### src/rtl/cla_adder4_pkg.sv
// Shared constants and the lookahead carry helper for the cla_adder4 family.
//   DEF_WIDTH  : default operand width
//   DEF_GROUP  : default bits per lookahead group
//   LA_MAX     : widest carry vector the helper can form; it bounds both GROUP
//                and the number of groups seen by the second-level lookahead
//   la_carries : closed-form carry vector c[0..LA_MAX] from (p, g, cin)
package cla_adder4_pkg;

  localparam int DEF_WIDTH = 4;
  localparam int DEF_GROUP = 4;
  localparam int LA_MAX    = 16;

  // c[i+1] = g[i] | p[i]g[i-1] | ... | p[i]..p[0]cin, each carry built as an
  // independent sum of products so that no carry depends on a lower one.
  // Callers zero-extend narrower p/g vectors and keep only the bits they need.
  function automatic logic [LA_MAX:0] la_carries(input logic [LA_MAX-1:0] p,
                                                 input logic [LA_MAX-1:0] g,
                                                 input logic              cin);
    logic [LA_MAX:0] c;
    logic            term;
    logic            prod;
    c    = '0;
    c[0] = cin;
    for (int i = 0; i < LA_MAX; i++) begin
      term = g[i];
      prod = p[i];
      for (int j = i - 1; j >= 0; j--) begin
        term = term | (prod & g[j]);
        prod = prod & p[j];
      end
      term     = term | (prod & cin);
      c[i + 1] = term;
    end
    return c;
  endfunction

endpackage

### src/rtl/cla_group.sv
// GROUP-bit carry-lookahead unit, purely combinational.
//   a, b    : operand slices
//   cin     : carry into the group
//   s       : sum slice
//   group_p : every bit of the group propagates
//   group_g : the group generates a carry on its own
//   cout    : carry out of the group
module cla_group
  import cla_adder4_pkg::*;
#(
  parameter int GROUP = DEF_GROUP
) (
  input  logic [GROUP-1:0] a,
  input  logic [GROUP-1:0] b,
  input  logic             cin,
  output logic [GROUP-1:0] s,
  output logic             group_p,
  output logic             group_g,
  output logic             cout
);

  logic [GROUP-1:0] p;
  logic [GROUP-1:0] g;
  logic [GROUP:0]   c;

  assign p = a ^ b;
  assign g = a & b;
  assign c = (GROUP + 1)'(la_carries(LA_MAX'(p), LA_MAX'(g), cin));

  assign s       = p ^ c[GROUP-1:0];
  assign cout    = c[GROUP];
  assign group_p = &p;
  // Group generate is the top carry of the same lookahead with cin forced low.
  assign group_g = 1'(la_carries(LA_MAX'(p), LA_MAX'(g), 1'b0) >> GROUP);

endmodule

### src/rtl/cla_adder4.sv
// Registered two-level carry-lookahead adder: {Cout, sum} = A + B + Cin.
//   clk, rst   : rising-edge clock, asynchronous active-high reset
//   in_valid   : A/B/Cin are valid this cycle
//   A, B, Cin  : unsigned addends and carry-in
//   sum, Cout  : registered result, one cycle after an accepted input
//   out_valid  : sum/Cout belong to an accepted input
//   grp_p/g    : registered block propagate/generate for cascading
module cla_adder4
  import cla_adder4_pkg::*;
#(
  parameter int WIDTH = DEF_WIDTH,
  parameter int GROUP = DEF_GROUP
) (
  input  logic             clk,
  input  logic             rst,
  input  logic             in_valid,
  input  logic [WIDTH-1:0] A,
  input  logic [WIDTH-1:0] B,
  input  logic             Cin,
  output logic [WIDTH-1:0] sum,
  output logic             Cout,
  output logic             out_valid,
  output logic             grp_p,
  output logic             grp_g
);

  localparam int NGRP = WIDTH / GROUP;

  logic [NGRP-1:0]  gp;
  logic [NGRP-1:0]  gg;
  logic [NGRP-1:0]  cout_unused;
  logic [NGRP:0]    gc;
  logic [WIDTH-1:0] sum_p0;
  logic             cout_p0;
  logic             blk_p_p0;
  logic             blk_g_p0;

  // Stage p0: group lookahead units and second-level lookahead.
  // Group carry-ins come from the group P/G terms, never from a neighbour's
  // cout, so the per-group cout outputs are not needed here.
  assign gc = (NGRP + 1)'(la_carries(LA_MAX'(gp), LA_MAX'(gg), Cin));

  for (genvar k = 0; k < NGRP; k++) begin : g_grp
    cla_group #(.GROUP(GROUP)) u_grp (
      .a       (A[k*GROUP +: GROUP]),
      .b       (B[k*GROUP +: GROUP]),
      .cin     (gc[k]),
      .s       (sum_p0[k*GROUP +: GROUP]),
      .group_p (gp[k]),
      .group_g (gg[k]),
      .cout    (cout_unused[k])
    );
  end

  assign cout_p0  = gc[NGRP];
  assign blk_p_p0 = &gp;
  assign blk_g_p0 = 1'(la_carries(LA_MAX'(gp), LA_MAX'(gg), 1'b0) >> NGRP);

  // Stage p0 -> output register; results hold while in_valid is low.
  always_ff @(posedge clk or posedge rst) begin
    if (rst) begin
      sum       <= '0;
      Cout      <= 1'b0;
      grp_p     <= 1'b0;
      grp_g     <= 1'b0;
      out_valid <= 1'b0;
    end else begin
      out_valid <= in_valid;
      if (in_valid) begin
        sum   <= sum_p0;
        Cout  <= cout_p0;
        grp_p <= blk_p_p0;
        grp_g <= blk_g_p0;
      end
    end
  end

endmodule

### config.mk
export PLATFORM = asap7
export DESIGN_NAME = cla_adder4
export DESIGN_NICKNAME = d
export VERILOG_FILES = /design/src/rtl/cla_adder4_pkg.sv /design/src/rtl/cla_group.sv /design/src/rtl/cla_adder4.sv
export SDC_FILE = /design/constraint.sdc
export NUM_CORES = 1
export LEC_CHECK = 0
export ABC_CLOCK_PERIOD_IN_PS = 150
export BUFFER_PORTS_ARGS = -buffer_cell BUFx2_ASAP7_75t_R
export CAP_MARGIN = 20
export CORE_AREA = 0.5 0.5 4.6 4.8
export CORNER = BC
export CTS_CLUSTER_DIAMETER = 15
export DETAILED_ROUTE_END_ITERATION = 10
export DIE_AREA = 0 0 5.1 5.3
export GPL_ROUTABILITY_DRIVEN = 0
export GPL_TIMING_DRIVEN = 0
export PLACE_DENSITY_LB_ADDON = 0.25
export SLEW_MARGIN = 15
export SYNTH_ARGS = -nofsm -noshare
export SYNTH_HDL_FRONTEND = slang
export SYNTH_SLANG_ARGS = --single-unit
### constraint.sdc
# times in ps, capacitances in fF
create_clock -name clk -period 150 [get_ports clk]
set_input_delay 30 -clock clk [delete_from_list [all_inputs] [get_ports clk]]
set_output_delay 30 -clock clk [all_outputs]
set_load 2 [all_outputs]
==> qor.csv, run 1 <==
metric,value,unit
status,"finished, final reports clean",
DP HPWL,98.7,µm
CP arrival,97,ps
H-Tree Depth,1,
starting density of the core,47.4,%
ratio of cells with drive above 1 in the final layout,45.9,%
Synth top area share,39.0,%
M4 wire len,6,µm
Post-Syn Area,7.77,µm²
DR iter-0 viols,1,
CTS tree,built,
die height,5.30,µm
Reg2Reg Capture Point,sum[3]$_DFFE_PP0P_,
crit path capture,sum[3],
YS warnings,1,
Mapped Cells,56,
CP max FO,2,
Die W,5.10,µm
Slew HR,86.0,%
top_reg_cell synth,DFFASRHQNx1,
post_cts resized,0,
final worst slack,23.1,ps
CTS Buffer Depth,2,
"Hold Vio Cnt, Final",0,
ANT cells,0,
post-route setup TNS,0,ps
maxcap violations,0,
"Slew Viols, Final",0,
M2 Routed Length,36,µm
Pleak,0.00513,µW
drt drc,0,
routed wire length,105,µm
Synth area leader,DFFASRHQNx1,
Tot GR Track Use,5.77,%
CP Capture Type,output port,
Via-to-Cell Ratio,4.69,
Setup Crit Path Kind,reg2out,
wire per inst,0.913,µm
FF-to-FF path depth,2,
crit share post-route,84.6,%
Pre-antenna DRT Iters,2,
required time of the critical path,120,ps
Multi-input gate area,4.04,µm²
Period minus WS final,127,ps
top-level I/O count,20,
Layout Utilization,64.4,%
crit path from,sum[3]$_DFFE_PP0P_,
number of global-route vias before repair,509,
first-pass GRT wire length,179,µm
RSZ-0062 raised after global routing,no,
register area,3.03,µm²
total CTS buffers,3,
skew final,0,ps
Area growth syn-to-layout,35.8,%
Fmax,7880,MHz
largest cells by area after synthesis,"DFFASRHQNx1, XOR2x2, INVx1",
buffers added on ports,19,
"worst slack, placed",7.80,ps
Slew @ Worst Pin,44.7,ps
maximum vdd drop,4.62,mV
CP Launch Type,flip-flop,
clock root cell,BUFx2,
cts hold-fix bufs,0,
# Post-CTS Setup Buffers,0,
core area,16.4,µm²
post-synthesis sequential area ratio,39.0,%
# setup viols final,0,
hold_sp,in_valid,
WL M3,51,µm
worst min-delay path category,in2reg,
Vias,539,
CTS sink count,8,
"Clk pin slew, worst setup/hold paths",10,ps
Fillers,110,
most instantiated cells after synthesis,"INVx1, DFFASRHQNx1, AO21x1",
Yosys reg bits,8,
Std-Cell Rows,15,
Final Net Count,100,
r2r startpoint,sum[3]$_DFFE_PP0P_,
post-synthesis area per instance,0.139,µm²
Die ar.,27.0,µm²
largest net degree at the start of global routing,9,
PwrDens,21100,nW/µm²
top-count cell post-synth,INVx1,
gr ovfl total,0,
R2R setup slack,63,ps
asr flop ratio synth,100,%
Cell variety after synth,21,
post-route ant nets,0,
Clock Latency Late Sink,27,ps
[report_power, final]
group | internal, µW | total, µW | switching, µW | leakage (µW)
clock network | 26.7 | 50.9 | 24.2 | 0.000130
registers | 78.6 | 84.9 | 6.32 | 0.000928
logic | 46.6 | 86.8 | 40.2 | 0.00407
[registers in the layout (all words and copies together), names as in the netlist]
| name | flops |
|---|---|
| out_valid | 1 |
| grp_p | 1 |
| Cout | 1 |
| grp_g | 1 |
| sum | 4 |
[logic make-up (layout without fill, tap and decap cells)]
group / count (synthesis) / count (layout) / synth area share (%)
simple gates: 11 / 11 / 13.7
other cells: 1 / 8 / 0.563
buf+inv: 14 / 36 / 8.44
flops: 8 / 8 / 39.0
fa+ha+maj: 2 / 2 / 4.32
compound gates: 14 / 14 / 21.2
xor+xnor: 6 / 6 / 12.8
[layer usage]
metal  GRT usage (%)  vias up  part of all wire [%]
M3              11.1       25                    49
M2              10.6      277                    34
M1                 -      226                     -
M5              5.82        0                   9.5
M7                 0        -                     0
M4             0.885       11                   5.7
M6                 0        0                     0
[stage by stage]
step	instances	power, µW	hold slack (ps)	instance area [µm²]
global route	115	231	1.23	10.6
CTS	115	225	2.35	10.6
floorplan	63	148	20.0	8.08
detailed placement	112	174	32.2	10.3
global placement	112	173	32.1	10.3
finish	115	223	2.97	10.6
[layout by cell type, fill, tap and decap left out, drive strengths merged]
master,netlist,layout
AND5,1,1
FA,1,1
AO21,5,5
NAND2,2,2
XOR2,6,6
BUF,1,23
NAND3,1,1
AO31,1,1
AND2,2,2
INV,13,13
OA21,4,4
AO221,2,2
AND3,1,1
DFFASRHQN,8,8
AO22,1,1
AO32,1,1
MAJ,1,1
TIEHI,1,8
OR2,2,2
NOR2,2,2
[how the worst min path moves through the flow]
stage                                to  cells past startpoint
finish              out_valid$_DFF_PP0_                      1
global route        out_valid$_DFF_PP0_                      1
CTS                 out_valid$_DFF_PP0_                      1
detailed placement  out_valid$_DFF_PP0_                      1
global placement    out_valid$_DFF_PP0_                      1
floorplan           out_valid$_DFF_PP0_                      0
[worst max-delay path, cell delays in order (launching register included)]
cell	delay, ps
DFFASRHQNx1	45
INVx1	9
BUFx2	16
[layout make-up]
cell class	instances	share of cell area [%]
flip-flops and latches	8	28.7
repair buffers	19	13.1
multi-input cells	33	38.3
well taps	30	8.29
clock buffers	3	2.07
plain buffers	1	0.829
inverters	13	5.39
tie cells	8	3.31
Power figures use the tool's default switching activity.
==> run 2, diff against run 1 <==
Settings changed: ABC_CLOCK_PERIOD_IN_PS 150 to 110, CORE_AREA 0.5 0.5 4.6 4.8 to unset, CORE_MARGIN set to 0.5, CORE_UTILIZATION set to 44, DIE_AREA 0 0 5.1 5.3 to unset.
Clock period 150 ps to 110 ps, I/O delays scaled along.
==> qor.csv, run 2 (synthesis gave the netlist of run 1 again) <==
metric,value,unit
DR iter-0 viols,4,
CTS sink count,8,
final std cells w/o fill,128,
Setup Crit Path Kind,reg2out,
crit share post-route,106,%
"commonest cells after routing, fill and taps aside","BUFx3, BUFx2, INVx1",
Fmax,8570,MHz
Die ar.,27.1,µm²
CP Capture Type,output port,
worst min-delay path category,in2async,
routed wire length,135,µm
Comb pwr share,47.2,%
RSZ-0062 raised after global routing,yes,
Period minus WS final,117,ps
CTS tree,built,
"Clk pin slew, worst setup/hold paths",11,ps
top-level I/O count,20,
"worst slack, placed",-23.0,ps
post-route ant nets,0,
crit path cell chain,INVx1 -> BUFx3,
wire per inst,1.05,µm
"Slew Viols, Final",0,
Int Power,242,µW
H-Tree Depth,1,
Pre-antenna DRT Iters,2,
skew final,0,ps
Final Net Count,113,
Clock Latency Late Sink,27,ps
Largest register FFs,4,
Pleak,0.00617,µW
DP Cell Count,112,
status,finished with violations,
Sw Pwr,108,µW
CP arrival,95,ps
"commonest non-fill, non-tap cell in the layout",BUFx3,
switching share of power,30.8,%
starting density of the core,46.1,%
largest net degree at the start of global routing,9,
Vias,620,
total CTS buffers,3,
clock root cell,BUFx2,
r2r startpoint,sum[3]$_DFFE_PP0P_,
failing checks,negative setup slack,
first-pass GRT wire length,218,µm
gr ovfl total,0,
CP max FO,2,
drt drc,0,
final worst slack,-6.62,ps
Std-Cell Rows,15,
Reg with most FFs,sum,
ratio of cells with drive above 1 in the final layout,53.1,%
buffers added on ports,19,
post-route setup TNS,-31.1,ps
Tot GR Track Use,6.52,%
number of global-route vias before repair,601,
core area,16.8,µm²
Slew HR,85.4,%
"Hold Vio Cnt, Final",0,
Die W,5.20,µm
DP HPWL,103,µm
Slew @ Worst Pin,46.9,ps
CP Launch Type,flip-flop,
maxcap violations,0,
ANT cells,0,
required time of the critical path,88,ps
CP max stage delay,41,ps
Area growth syn-to-layout,51.8,%
# setup viols final,7,
die height,5.20,µm
critical path's slowest cell,DFFASRHQNx1,
Via-to-Cell Ratio,4.84,
maximum vdd drop,8.83,mV
crit path from,grp_p$_DFFE_PP0P_,
CTS Buffer Depth,2,
PwrDens,29700,nW/µm²
Seq pwr share,32.7,%
R2R setup slack,0.2,ps
Clock Power Share,20.1,%
[run 2: layout make-up]
class	count	area, µm²
clock buffers	3	0.219
repair buffers	32	2.62
inverters	13	0.569
fillers	95	5.04
flip-flops and latches	8	3.03
multi-input cells	33	4.04
tie cells	8	0.350
plain buffers	1	0.0875
well taps	30	0.875
[run 2: path summary, 6_finish.rpt]
check,cells past startpoint,endpoint
hold reg to reg,3,sum[2]$_DFFE_PP0P_
min in group clk,2,out_valid$_DFF_PP0_
setup reg to reg,4,sum[3]$_DFFE_PP0P_
setup / recovery,2,grp_p
max in group asynchronous,2,out_valid$_DFF_PP0_
hold / removal,2,grp_p$_DFFE_PP0P_
[run 2: routing by layer]
| metal | global-route usage [%] | routed length, µm | vias to the layer above | part of all wire [%] |
|---|---|---|---|---|
| M7 | 0 | 0 | - | 0 |
| M6 | 0 | 0 | 0 | 0 |
| M5 | 4.76 | 7 | 0 | 5.2 |
| M4 | 1.74 | 8 | 13 | 5.9 |
| M3 | 13.9 | 73 | 34 | 54 |
| M2 | 11.4 | 46 | 321 | 34 |
| M1 | - | - | 252 | - |
[run 2: critical path: cells and delay by family (launching register included)]
kind,cells,cell delay (ps)
buffers and inverters,2,26
flip-flops,1,41
[run 2: repair_timing]
item / in CTS / in global routing
setup endpoints to repair: 7 / 8
hold buffers: 1 / 0
setup buffers: 7 / 5
resized for setup: 7 / 1
cloned: 0 / 0
hold endpoints to repair: 1 / 0
[run 2: through the flow]
step	power (µW)	utilization, %	hold slack (ps)	area [µm²]
after floorplan	201	-	12.0	8.08
after global placement	236	61.4	24.1	10.3
after detailed placement	238	61.4	24.1	10.3
after CTS	334	67.4	3.71	11.3
after global routing	363	70.0	3.30	11.8
final	350	70.0	3.84	11.8
[run 2: power by group through the flow]
stage / logic (µW) / registers [µW] / clock network (µW)
3_3_place_gp: 118 / 117 / 0
6_report: 165 / 115 / 70.3
4_1_cts: 149 / 114 / 70.4
3_5_place_dp: 120 / 118 / 0
2_1_floorplan: 84.7 / 117 / 0
5_1_grt: 171 / 115 / 76.6
